==> src/rtl/rggen_counter_pkg.sv <==
// rggen_counter_pkg: counter overflow-mode enum and an all-ones helper sized by counter width
package rggen_counter_pkg;
  typedef enum logic {COUNTER_WRAP, COUNTER_SATURATE} rggen_counter_mode_e;
  function automatic logic [31:0] all_ones(int width);
    return (width >= 32) ? 32'hffff_ffff : (32'd1 << width) - 32'd1;
  endfunction
endpackage

==> src/rtl/rggen_counter_cell.sv <==
// rggen_counter_cell: one up/down counter channel with sticky overflow/underflow flags and clear > sw write > up/down priority
module rggen_counter_cell
  import rggen_counter_pkg::*;
#(
  parameter int WIDTH = 4,
  parameter logic [WIDTH-1:0] INITIAL_VALUE = '0,
  parameter rggen_counter_mode_e MODE = COUNTER_WRAP
)(
  input  logic             i_clk,
  input  logic             i_rst,
  input  logic             i_clear,
  input  logic             i_sw_write,
  input  logic [WIDTH-1:0] i_sw_mask,
  input  logic [WIDTH-1:0] i_sw_data,
  input  logic             i_up,
  input  logic             i_down,
  input  logic             i_flag_clear,
  output logic [WIDTH-1:0] o_count,
  output logic             o_overflow,
  output logic             o_underflow
);
  localparam logic [WIDTH-1:0] MAX = WIDTH'(all_ones(WIDTH));
  localparam logic SAT = (MODE == COUNTER_SATURATE);
  logic sw_hit, inc, dec, ovf, unf;
  logic [WIDTH-1:0] count_next;
  always_comb begin
    sw_hit = i_sw_write & |i_sw_mask;
    inc = ~i_clear & ~sw_hit & i_up & ~i_down;
    dec = ~i_clear & ~sw_hit & i_down & ~i_up;
    ovf = inc & (o_count == MAX);
    unf = dec & (o_count == '0);
    count_next = i_clear ? INITIAL_VALUE :
                 sw_hit ? (o_count & ~i_sw_mask) | (i_sw_data & i_sw_mask) :
                 ((ovf | unf) & SAT) ? o_count :
                 inc ? o_count + WIDTH'(1) :
                 dec ? o_count - WIDTH'(1) : o_count;
  end
  always_ff @(posedge i_clk or posedge i_rst) begin
    if (i_rst) begin
      o_count <= INITIAL_VALUE;
      o_overflow <= 1'b0;
      o_underflow <= 1'b0;
    end else begin
      o_count <= count_next;
      o_overflow <= ~i_clear & (ovf | (o_overflow & ~i_flag_clear));
      o_underflow <= ~i_clear & (unf | (o_underflow & ~i_flag_clear));
    end
  end
endmodule

==> src/rtl/rggen_bit_field_counter_array.sv <==
// rggen_bit_field_counter_array: CHANNELS packed counters with sw write/read bus, sticky flags and coherent snapshot shadow
module rggen_bit_field_counter_array
  import rggen_counter_pkg::*;
#(
  parameter int WIDTH = 4,
  parameter int CHANNELS = 4,
  parameter logic [WIDTH-1:0] INITIAL_VALUE = '0,
  parameter rggen_counter_mode_e MODE = COUNTER_WRAP,
  parameter int SNAPSHOT = 1
)(
  input  logic                               i_clk,
  input  logic                               i_rst,
  input  logic                               i_sw_valid,
  input  logic                               i_sw_write,
  input  logic [CHANNELS*WIDTH-1:0]          i_sw_mask,
  input  logic [CHANNELS*WIDTH-1:0]          i_sw_data,
  output logic [CHANNELS*WIDTH-1:0]          o_sw_read_data,
  input  logic [CHANNELS-1:0]                i_clear,
  input  logic [CHANNELS-1:0]                i_up,
  input  logic [CHANNELS-1:0]                i_down,
  input  logic [CHANNELS-1:0]                i_flag_clear,
  input  logic                               i_snapshot,
  output logic [CHANNELS-1:0][WIDTH-1:0]     o_count,
  output logic [CHANNELS-1:0]                o_overflow,
  output logic [CHANNELS-1:0]                o_underflow
);
  logic [CHANNELS*WIDTH-1:0] shadow;
  logic sw_wr;
  assign sw_wr = i_sw_valid & i_sw_write;
  for (genvar i = 0; i < CHANNELS; i++) begin : g_cell
    rggen_counter_cell #(
      .WIDTH(WIDTH),
      .INITIAL_VALUE(INITIAL_VALUE),
      .MODE(MODE)
    ) u_cell (
      .i_clk(i_clk),
      .i_rst(i_rst),
      .i_clear(i_clear[i]),
      .i_sw_write(sw_wr),
      .i_sw_mask(i_sw_mask[i*WIDTH+:WIDTH]),
      .i_sw_data(i_sw_data[i*WIDTH+:WIDTH]),
      .i_up(i_up[i]),
      .i_down(i_down[i]),
      .i_flag_clear(i_flag_clear[i]),
      .o_count(o_count[i]),
      .o_overflow(o_overflow[i]),
      .o_underflow(o_underflow[i])
    );
  end
  always_ff @(posedge i_clk or posedge i_rst) begin
    if (i_rst) shadow <= {CHANNELS{INITIAL_VALUE}};
    else if (i_snapshot) shadow <= o_count;
  end
  always_comb begin
    o_sw_read_data = (i_sw_valid & ~i_sw_write) ? (((SNAPSHOT != 0) ? shadow : o_count) & i_sw_mask) : '0;
  end
endmodule

==> config.mk <==
export PLATFORM = ihp-sg13g2
export DESIGN_NAME = rggen_bit_field_counter_array
export DESIGN_NICKNAME = d
export VERILOG_FILES = /design/src/rtl/rggen_counter_pkg.sv /design/src/rtl/rggen_counter_cell.sv /design/src/rtl/rggen_bit_field_counter_array.sv
export SDC_FILE = /design/constraint.sdc
export NUM_CORES = 1
export LEC_CHECK = 0
export ABC_AREA = 1
export BUFFER_PORTS_ARGS = -buffer_cell sg13g2_buf_2
export CAP_MARGIN = 5
export CORE_UTILIZATION = 45
export DETAILED_ROUTE_END_ITERATION = 16
export PLACE_DENSITY_LB_ADDON = 0.3
export SLEW_MARGIN = 10
export SYNTH_ARGS = -nofsm -noshare
export SYNTH_HDL_FRONTEND = slang
export SYNTH_SLANG_ARGS = --single-unit
==> constraint.sdc <==
create_clock -name i_clk -period 1.2 [get_ports i_clk]
set_input_delay 0.24 -clock i_clk [delete_from_list [all_inputs] [get_ports i_clk]]
set_output_delay 0.24 -clock i_clk [all_outputs]
set_load 0.01 [all_outputs]
* Word-level counts from Yosys, hierarchy flattened
Cells that the tools add are included.
Widths: inputs -> output; s select.
** Word-level totals
- Input port bits :: 53
- Bits in registers :: 40
- Output and inout port bits :: 40
- Word-level logic and storage cells :: 150
** Cells by class
- Reduce and logical (&&, ||, !) cells :: 12
- Multiplexer cells :: 17
- Equal/unequal tests :: 4
- Add/subtract/negate cells :: 8
- Bitwise operators :: 96
** Operator list (number)
- $mux 4 :: 16
- $and 1x1->1 :: 50
- $and 4x4->4 :: 8
- $not 1->1 :: 21
- $add 4x1->4 const B :: 4
- $and 16x16->16 :: 1
- $eq 4x4->1 const B :: 4
- $logic_not 4->1 :: 4
- $mux 16 :: 1
- $not 4->4 :: 4
- $or 4x4->4 :: 4
- $reduce_bool 4->1 :: 4
- $reduce_or 4->1 :: 4
- $sub 4x1->4 const B :: 4
- $or 1x1->1 :: 8

* Longest topological paths before layout
Gate-level depths: netlist (run 1).
- Word-level depth :: 10
- Gate-level depth with buffers :: 14
- Gate-level depth less buffers :: 14

* Hierarchy
Synthesis (run 1) repeated with hierarchy kept, for this count alone.
** Second synthesis, totals
- Cell total of the unflattened synthesis :: 418
- Area total of the unflattened synthesis :: 5174.5 um2
** By module, submodules not included
- rggen_counter_cell :: cells an instance 78, instances 4, area an instance 905.3 um2, sequential area each 293.9 um2
- rggen_bit_field_counter_array :: cells an instance 106, instances 1, area an instance 1553.1 um2, sequential area each 783.8 um2

* Worst setup path after synthesis (run 1)
No wires, ideal clock.
- Path type :: input to register
- Start :: input port i_sw_mask[15]
- End :: register g_cell[3].u_cell.o_count[2]
- Stages on the path :: 12
- Path slack :: 0.098 ns
- Arrival time :: 0.984 ns
- Required time :: 1.082 ns
- Buffers on the path :: 0
- Setup time :: 0.118 ns
- Cell sequence :: inv_1 nand3_1 nand2_2 nand2_2 nor2_2 nor2_1 inv_2 nand2_2 xnor2_1 o21ai_1 nand2_1 nand2_1
** On the way
- Longest elaborated chain between the ends :: 9
- Elaborated cells between the ends (all ways) :: 12
- Those cells by class :: 3 x mux; 7 x bitwise; 2 x reduce/logical
** Ends and longest elaborated chain
- start, declared :: line rggen_bit_field_counter_array.sv:15 : input logic [CHANNELS*WIDTH-1:0] i_sw_mask,
- $reduce_or 4->1 (*) :: line rggen_counter_cell.sv:27 : sw_hit = i_sw_write & |i_sw_mask;
- $and 1x1->1 (*) :: line rggen_counter_cell.sv:27
- $not 1->1 :: line rggen_counter_cell.sv:28, rggen_counter_cell.sv:29
- $and 1x1->1 :: line rggen_counter_cell.sv:28, rggen_counter_cell.sv:29
- $and 1x1->1 (2 in a row) :: line rggen_counter_cell.sv:28 : inc = ~i_clear & ~sw_hit & i_up & ~i_down;
- $mux 4 :: line rggen_counter_cell.sv:35 : inc ? o_count + WIDTH'(1) :
- $mux 4 :: line rggen_counter_cell.sv:33 : sw_hit ? (o_count & ~i_sw_mask) | (i_sw_data & i_sw_mask) :
- $mux 4 :: line rggen_counter_cell.sv:32 : count_next = i_clear ? INITIAL_VALUE :
- end signal, assigned :: line rggen_counter_cell.sv:44 : o_count <= count_next;
- end, declared :: line rggen_counter_cell.sv:18 : output logic [WIDTH-1:0] o_count,
Every way passes the cells marked *; elsewhere a longest branch is shown, timed or not.
A chain may end at the register's enable or synchronous reset.

* Worst setup path in the final report (run 1)
- Start :: input port i_sw_write
- End :: register g_cell[2].u_cell.o_count[2]
** On the way
- Longest elaborated chain between the ends :: 9
- Elaborated cells between the ends (all ways) :: 12
- Those cells by class :: 3 x mux; 8 x bitwise; 1 x reduce/logical
** Ends and longest elaborated chain
- start, declared :: line rggen_bit_field_counter_array.sv:14 : input logic i_sw_write,
- $and 1x1->1 (*) :: line rggen_bit_field_counter_array.sv:29 : assign sw_wr = i_sw_valid & i_sw_write;
- $and 1x1->1 (*) :: line rggen_counter_cell.sv:27
- $not 1->1 :: line rggen_counter_cell.sv:28, rggen_counter_cell.sv:29
- $and 1x1->1 :: line rggen_counter_cell.sv:28, rggen_counter_cell.sv:29
- $and 1x1->1 (2 in a row) :: line rggen_counter_cell.sv:28
- $mux 4 :: line rggen_counter_cell.sv:35
- $mux 4 :: line rggen_counter_cell.sv:33
- $mux 4 :: line rggen_counter_cell.sv:32
- end signal, assigned :: line rggen_counter_cell.sv:44
- end, declared :: line rggen_counter_cell.sv:18
Marked as above.

==> impl_metrics.toml, run 1 <==
[status]
status = "complete, no violations"

[sta]
whs_ns = 0.148
slew_violations = 0
fin_ws_ns = 0.0691
min_period_over_period = 0.942
worst_pin_slew_ns = 0.224
relSlewSlack = 0.911
min_period_ns = 1.13
fmax_mhz = 884
fin_skew_ns = 0.00314
drv_fanout = 0
setup_viol = 0
rsz0062_at_grt = "false"
finalHoldViolCount = 0

[logic_synthesis]
syn_avg_cell_area_um2 = 11.8
yosysWarnings = 1
yosysUniqueCellTypes = 21
syn_area_um2 = 5040
postSynthCellCount = 426
syn_nets = 479
yosys.area.top_type = "dfrbpq_1"
ys_seq_area_frac = 0.389
ys_ff_latch = 40
synth_top_area_frac = 0.389
synth_area_leaders = "dfrbpq_1 39%, nand2_1 14%, o21ai_1 9.0%"

[worst_setup_path]
cpMaxStageDelayCell = "nand2_2"
cp_data_required_time_ns = 1.29
crit_chain = "buf_2 -> nand2_2 -> inv_2 -> nand2_2 -> nand2_2 -> nor2b_2 -> inv_1 -> nor2_1 -> inv_1 -> nand2_1 -> xnor2_1 -> o21ai_1 -> nand2_1 -> o21ai_1"
critPathMostFrequentCell = "nand2_2"
cp-start-kind = "primary input"
path_class = "in -> reg"
cp_num_buf_inv = 4
cpPeakStageDelay_ns = 0.11
cp_max_fo = 4
cpLargestDelayFamily = "simple AND/OR/NAND/NOR gates"
critPathArrivalTime_ns = 1.22
cp-end-kind = "flip-flop"

[drt]
via_per_inst = 5.25
via_count = 2997
wl_metal3_mm = 4.57
drt-metal2-wl_mm = 6.40
drc = 0
wl_metal4_um = 421
drtPass1Iterations = 4
wire_per_inst_um = 20.0
drt-initial-drc-count = 217
drt-total-wl_mm = 11.4
ant_nets = 0

[layout]
nets = 626
final_cell_area_um2 = 6360
layout_commonest_cell = "nand2_1"
synthToLayoutAreaGrowth_pct = 26.2
layout_common_cells = "98 x nand2_1, 95 x buf_2, 76 x inv_1, 51 x buf_1, 50 x o21ai_1"
layout-drive-gt1-share = 0.250
diodes = 0

[placement]
routabilityCongestion = 0.516
place_ws_ns = -0.130
io_buffers = 92
place_hpwl_mm = 9.68
place_area_um2 = 6220

[floorplan]
io_pins = 93
dieArea_um2 = 19800
num_tap_cells = 0
start_util = 0.469
dieHeight_um = 141
row_count = 27
dieWidth_um = 141
coreArea_um2 = 10700

[cts]
insertion_delay_ns = 0.22
cts_buffers = 9
cts_sinks = 40
cts_max_level = 3
root_buffer = "buf_4"
clk_pin_slew_worst_paths_ns = 0.04
cts_tree = "done"
postCtsHoldBufs = 0
postCtsSetupBuffers = 0
cts_max_path_buffers = 2

[global_routing]
grt_pass1_wl_mm = 18.4
grtUsageTotal = 0.0811
grt_start_max_net_pins = 9
grt_pass1_vias = 3081
gr-total-overflow = 0
antenna_found_initial = 0

[pwr]
power_frac_clock = 0.157
pwr-share-comb = 0.240
p_int_mw = 2.69
switching_share = 0.248
power_mw = 3.58
leakage_nw = 288
ir_drop_v = 0.00714
p_sw_mw = 0.887
pwr_density_cell_nw_per_um2 = 563
seqPwrFrac = 0.603

[flow_run]
max_cap_viol_count = 0

[worst_hold_path]
hold_class = "in -> reg"
kinds of logic (layout without fill, tap and decap cells):
logic type / count (synthesis) / in the layout / share of synthesized area
flip-flops: 40 / 40 / 0.389
AND/OR/NAND/NOR: 218 / 218 / 0.360
AO/OA/AOI/OAI: 66 / 66 / 0.125
buffers and inverters: 97 / 242 / 0.112
XOR/XNOR: 5 / 5 / 0.0144
layout make-up:
type,count,area (um2)
Clock buffer,9,131
Fill cell,686,4370
Inverter,84,472
Multi-Input combinational cell,289,2510
Sequential cell,40,1960
Timing Repair Buffer,149,1280
what timing repair did:
item | 4_1_cts | 5_1_grt
hold endpoints to repair | 0 | 0
setup endpoints to repair | 0 | 6
gates resized for setup | 0 | 1
synth_stat cells (all sizes together):
| library cell | n |
|---|---|
| xnor2 | 5 |
| nand2b | 2 |
| a21oi | 12 |
| nor3 | 22 |
| nand3 | 17 |
| buf | 13 |
| nor2b | 17 |
| nand4 | 5 |
| a22oi | 4 |
| nor2 | 34 |
| o21ai | 50 |
| nor4 | 3 |
| and2 | 4 |
| dfrbpq | 40 |
| inv | 84 |
| nand2 | 114 |
layer usage:
layer	up-vias	part of all wire	GRT usage
Metal5	-	0	0
Metal4	0	0.037	0.00188
Metal3	72	0.40	0.117
Metal2	1275	0.56	0.217
Metal1	1650	-	-
worst paths after layout:
| check | slack (ns) | endpoint | cells after the start | startpoint |
|---|---|---|---|---|
| max reg2reg | 0.15 | g_cell[2].u_cell.o_count[3] | 10 | g_cell[2].u_cell.o_count[1] |
| min in group asynchronous | 0.38 | shadow[13] | 2 | i_rst |
| min | 0.15 | g_cell[3].u_cell.o_underflow | 2 | i_clear[3] |
| max | 0.07 | g_cell[2].u_cell.o_count[2] | 14 | i_sw_write |
| min reg2reg | 0.30 | shadow[1] | 2 | shadow[1] |
| max in group asynchronous | 0.53 | g_cell[0].u_cell.o_count[0] | 3 | i_rst |
per-stage QoR:
step	utilization	std cells	TNS, ns
after global routing	0.593	571	0
after detailed placement	0.580	562	-0.859
final	0.593	571	0
after CTS	0.592	571	0
after global placement	0.580	562	-0.363
after floorplan	-	426	0
sequential cells by signal (all words and copies together), names as in the netlist:
signal	count
g_cell.u_cell.o_count	16
g_cell.u_cell.o_overflow	4
g_cell.u_cell.o_underflow	4
shadow	16
power groups by stage:
stage | sequential (mW) | clock (mW) | combinational [mW]
after detailed placement | 2.18 | 0 | 0.858
after floorplan | 2.17 | 0 | 0.516
after global routing | 2.18 | 0.645 | 0.972
after global placement | 2.18 | 0 | 0.830
final | 2.16 | 0.563 | 0.858
after CTS | 2.16 | 0.586 | 0.861
Power figures use the tool's default switching activity.
==> inputs of run 2 (changes only) <==
Settings changed: CTS_CLUSTER_DIAMETER set to 40.
Clock period 1.2 ns to 1.1 ns, I/O delays scaled along.
==> impl_metrics.toml, run 2 (synthesis results as in run 1) <==
[placement]
place_area_um2 = 6290
routabilityCongestion = 0.515
place_ws_ns = -0.178
io_buffers = 92
place_inst = 572
place_hpwl_mm = 9.58

[cts]
cts_tree = "done"
clk_pin_slew_worst_paths_ns = 0.05
cts_sinks = 40
cts_max_path_buffers = 2
insertion_delay_ns = 0.23
cts_max_level = 3
root_buffer = "buf_4"
cts_buffers = 9

[layout]
largest_registers = "g_cell.u_cell.o_count (16), shadow (16)"
layout_common_cells = "98 x nand2_1, 91 x buf_2, 68 x inv_1, 68 x buf_1, 50 x o21ai_1"
seq_area_um2 = 1960
synthToLayoutAreaGrowth_pct = 31.1
diodes = 0
instances_no_fill = 587
fill_cells = 635
layout_commonest_cell = "nand2_1"
post-route-util = 0.615
nets = 642
layout-drive-gt1-share = 0.266
multi_input_area_um2 = 2530
final_cell_area_um2 = 6600

[floorplan]
dieWidth_um = 141
row_count = 27
num_tap_cells = 0
io_pins = 93
start_util = 0.469
dieArea_um2 = 19800
dieHeight_um = 141
coreArea_um2 = 10700

[drt]
wire_per_inst_um = 19.9
drt-initial-drc-count = 208
ant_nets = 0
drt-total-wl_mm = 11.7
drtPass1Iterations = 4
via_count = 3107
drc = 0
via_per_inst = 5.29

[sta]
setup_viol = 0
worst_pin_slew_ns = 0.236
fin_skew_ns = 0.00796
min_period_ns = 1.07
min_period_over_period = 0.976
finalHoldViolCount = 0
whs_ns = 0.123
fmax_mhz = 931
rsz0062_at_grt = "true"
relSlewSlack = 0.906
fin_tns_setup_ns = 0
slew_violations = 0
fin_ws_ns = 0.0261
drv_fanout = 0

[worst_setup_path]
cpPeakStageDelay_ns = 0.13
cp-end-kind = "flip-flop"
crit_chain = "buf_16 -> nor2_2 -> nand3_1 -> nand2_2 -> nand2_2 -> nor2_2 -> nor2_1 -> inv_2 -> nand2_2 -> xnor2_1 -> o21ai_1 -> nand2_1 -> nand2_1"
cp_data_required_time_ns = 1.21
path_class = "in -> reg"
cpLargestDelayFamily = "simple AND/OR/NAND/NOR gates"
cp_max_fo = 5
cp_num_buf_inv = 2
critPathArrivalTime_ns = 1.19
cp-start-kind = "primary input"
cpMaxStageDelayCell = "nor2_2"
critPathMostFrequentCell = "nand2_2"

[pwr]
leakage_nw = 285
ir_drop_v = 0.00924
pwr_density_cell_nw_per_um2 = 603
power_mw = 3.98

[global_routing]
gr-total-overflow = 0
grt_pass1_wl_mm = 18.3
grt_pass1_vias = 3077
grt_start_max_net_pins = 9
antenna_found_initial = 0
grtUsageTotal = 0.0803

[worst_hold_path]
hold_class = "in -> reg"

[flow_run]
max_cap_viol_count = 0

[status]
status = "complete, no violations"
run 2: cell types whose count changed in the layout (fill, tap and decap cells not counted), sizes merged:
cell | before | now
buf | 158 | 174
run 2: metal layers:
metal	routed length [um]	global-route usage	vias to the layer above
Metal2	6560	0.215	1353
Metal1	-	-	1679
Metal3	4670	0.117	73
Metal5	16	0	-
Metal4	408	0.00164	2
run 2: path summary, 6_finish.rpt:
path | end | startpoint | depth (start not counted) | slack, ns
worst min register to register | shadow[6] | shadow[6] | 2 | 0.30
max in group asynchronous | g_cell[0].u_cell.o_count[0] | i_rst | 4 | 0.53
worst max-delay path | g_cell[3].u_cell.o_count[2] | i_sw_mask[12] | 13 | 0.03
worst min-delay path | g_cell[2].u_cell.o_overflow | i_clear[2] | 2 | 0.12
worst max register to register | g_cell[0].u_cell.o_count[3] | g_cell[0].u_cell.o_count[1] | 9 | 0.11
min in group asynchronous | shadow[11] | i_rst | 2 | 0.25
run 2: final cells by class:
class,instances,area share
repair buffers,165,0.226
inverters,84,0.0736
flip-flops and latches,40,0.297
multi-input cells,289,0.383
clock buffers,9,0.0198
run 2: power breakdown:
group | internal (mW) | switching, mW
registers | 2.24 | 0.120
logic | 0.433 | 0.551
clock network | 0.300 | 0.342
run 2: repair_timing:
item,CTS,global route
setup buffers,0,6
endpoints found under the setup margin,0,5
hold buffers,0,0
gates resized for setup,0,19
==> inputs of run 3 (changes only) <==
Settings changed: CORE_UTILIZATION 45 to 54.
==> impl_metrics.toml, run 3 (synthesis results as in run 1) <==
[status]
status = "complete, no violations"

[drt]
drt-total-wl_mm = 11.3
via_count = 3056
drtPass1Iterations = 4
via_per_inst = 5.23
ant_nets = 0
wire_per_inst_um = 19.4
drt-initial-drc-count = 219
drc = 0

[cts]
cts_max_path_buffers = 2
postCtsHoldBufs = 0
cts_buffers = 9
cts_max_level = 3
clk_pin_slew_worst_paths_ns = 0.04
cts_sinks = 40
insertion_delay_ns = 0.22
cts_tree = "done"
root_buffer = "buf_4"

[pwr]
ir_drop_v = 0.00817
pwr_density_cell_nw_per_um2 = 604
leakage_nw = 192

[layout]
layout_common_cells = "94 x nand2_1, 94 x buf_2, 75 x inv_1, 64 x buf_1, 50 x o21ai_1"
fill_cells = 479
diodes = 0
nets = 639
synthToLayoutAreaGrowth_pct = 29.6
post-route-util = 0.719
layout-drive-gt1-share = 0.259
largest_registers = "g_cell.u_cell.o_count (16), shadow (16)"
final_cell_area_um2 = 6530

[sta]
min_period_over_period = 0.962
drv_fanout = 0
worst_pin_slew_ns = 0.246
setup_viol = 0
finalHoldViolCount = 0
slew_violations = 0
relSlewSlack = 0.902
fmax_mhz = 945
min_period_ns = 1.06
rsz0062_at_grt = "true"
fin_skew_ns = 0.00435

[worst_setup_path]
rr_startpoint = "g_cell[2].u_cell.o_count[1]"
r2r-end = "g_cell[2].u_cell.o_count[2]"
cp_max_fo = 3
r2r_slack_ns = 0.09
cp_data_required_time_ns = 1.19
cp-start-kind = "primary input"
critPathArrivalTime_ns = 1.15
r2r_cells = 8
cp-end-kind = "flip-flop"
path_class = "in -> reg"

[flow_run]
max_cap_viol_count = 0

[floorplan]
dieArea_um2 = 17300
dieWidth_um = 132
row_count = 25
dieHeight_um = 132
io_pins = 93
start_util = 0.555
num_tap_cells = 0
coreArea_um2 = 9070

[worst_hold_path]
min_path_cells = 2
whs_endpoint = "g_cell[3].u_cell.o_underflow"
min_from = "i_clear[3]"
hold_class = "in -> reg"

[placement]
place_area_um2 = 6290
io_buffers = 92
place_hpwl_mm = 9.33
routabilityCongestion = 0.509

[global_routing]
antenna_found_initial = 0
grt_start_max_net_pins = 9
grt_pass1_wl_mm = 17.7
grtUsageTotal = 0.0891
grt_pass1_vias = 3005
gr-total-overflow = 0
-- run 3: cell count changes in the layout (fill, tap and decap cells not counted), moves of 2 or more --
cell | previous run | this run
nor2_2 | 10 | 6
nor2_1 | 24 | 28
nand2_2 | 16 | 20
inv_1 | 68 | 75
nor3_1 | 22 | 20
buf_8 | 3 | 1
inv_2 | 16 | 8
nand2_1 | 98 | 94
nor3_2 | 0 | 2
buf_1 | 68 | 64
buf_2 | 91 | 94
-- run 3: cell type report --
| class | instances | area, um2 | area share |
|---|---|---|---|
| inverter | 84 | 477 | 0.0731 |
| timing repair buffer | 162 | 1420 | 0.217 |
| sequential | 40 | 1960 | 0.300 |
| multi-input combinational | 289 | 2540 | 0.390 |
| clock buffer | 9 | 131 | 0.0200 |
-- run 3: how the worst max path moves through the flow --
stage	from	to
after floorplan	i_sw_mask[15]	g_cell[3].u_cell.o_count[2]
after global placement	i_sw_write	g_cell[2].u_cell.o_count[2]
after detailed placement	i_sw_write	g_cell[2].u_cell.o_count[2]
after CTS	i_sw_valid	o_sw_read_data[5]
after global routing	i_sw_mask[10]	g_cell[2].u_cell.o_count[2]
final	i_sw_mask[10]	g_cell[2].u_cell.o_count[2]
-- run 3: through the flow --
step | power, mW | setup TNS (ns) | hold slack (ns) | worst slack [ns] | std cells
final | 3.94 | 0 | 0.129 | 0.0414 | 584
after global routing | 4.14 | -0.0619 | 0.107 | -0.0375 | 584
after CTS | 3.92 | 0 | 0.120 | 0.0223 | 582
after detailed placement | 3.31 | -1.95 | 0.288 | -0.174 | 573
after global placement | 3.28 | -1.24 | 0.281 | -0.127 | 573
after floorplan | 2.93 | 0 | 0.271 | 0.0175 | 426
-- run 3: routing by layer --
metal | global-route usage | wire [um] | up-vias | share of wire
Metal1 | - | - | 1673 | -
Metal2 | 0.232 | 6140 | 1311 | 0.54
Metal3 | 0.136 | 4830 | 72 | 0.43
Metal4 | 0 | 368 | 0 | 0.032
Metal5 | 0 | 0 | - | 0
-- run 3: power by group --
group / internal [mW] / switching [mW]
Sequential: 2.24 / 0.121
Clock: 0.300 / 0.319
Combinational: 0.421 / 0.543
-- run 3: critical path: stages --
cell and delay [ns]:
buf_2 0.07, nor2_1 0.07, nand2_1 0.07, nand2_2 0.05, nand4_1 0.18, a21oi_2 0.12
buf_1 0.09, xnor2_1 0.07, o21ai_1 0.09, nand2_1 0.06, o21ai_1 0.05
-- run 3: repair_timing --
action	in CTS	in global routing
endpoints found under the setup margin	0	8
hold endpoints to repair	0	0
setup buffers	0	2
gates resized for setup	0	12
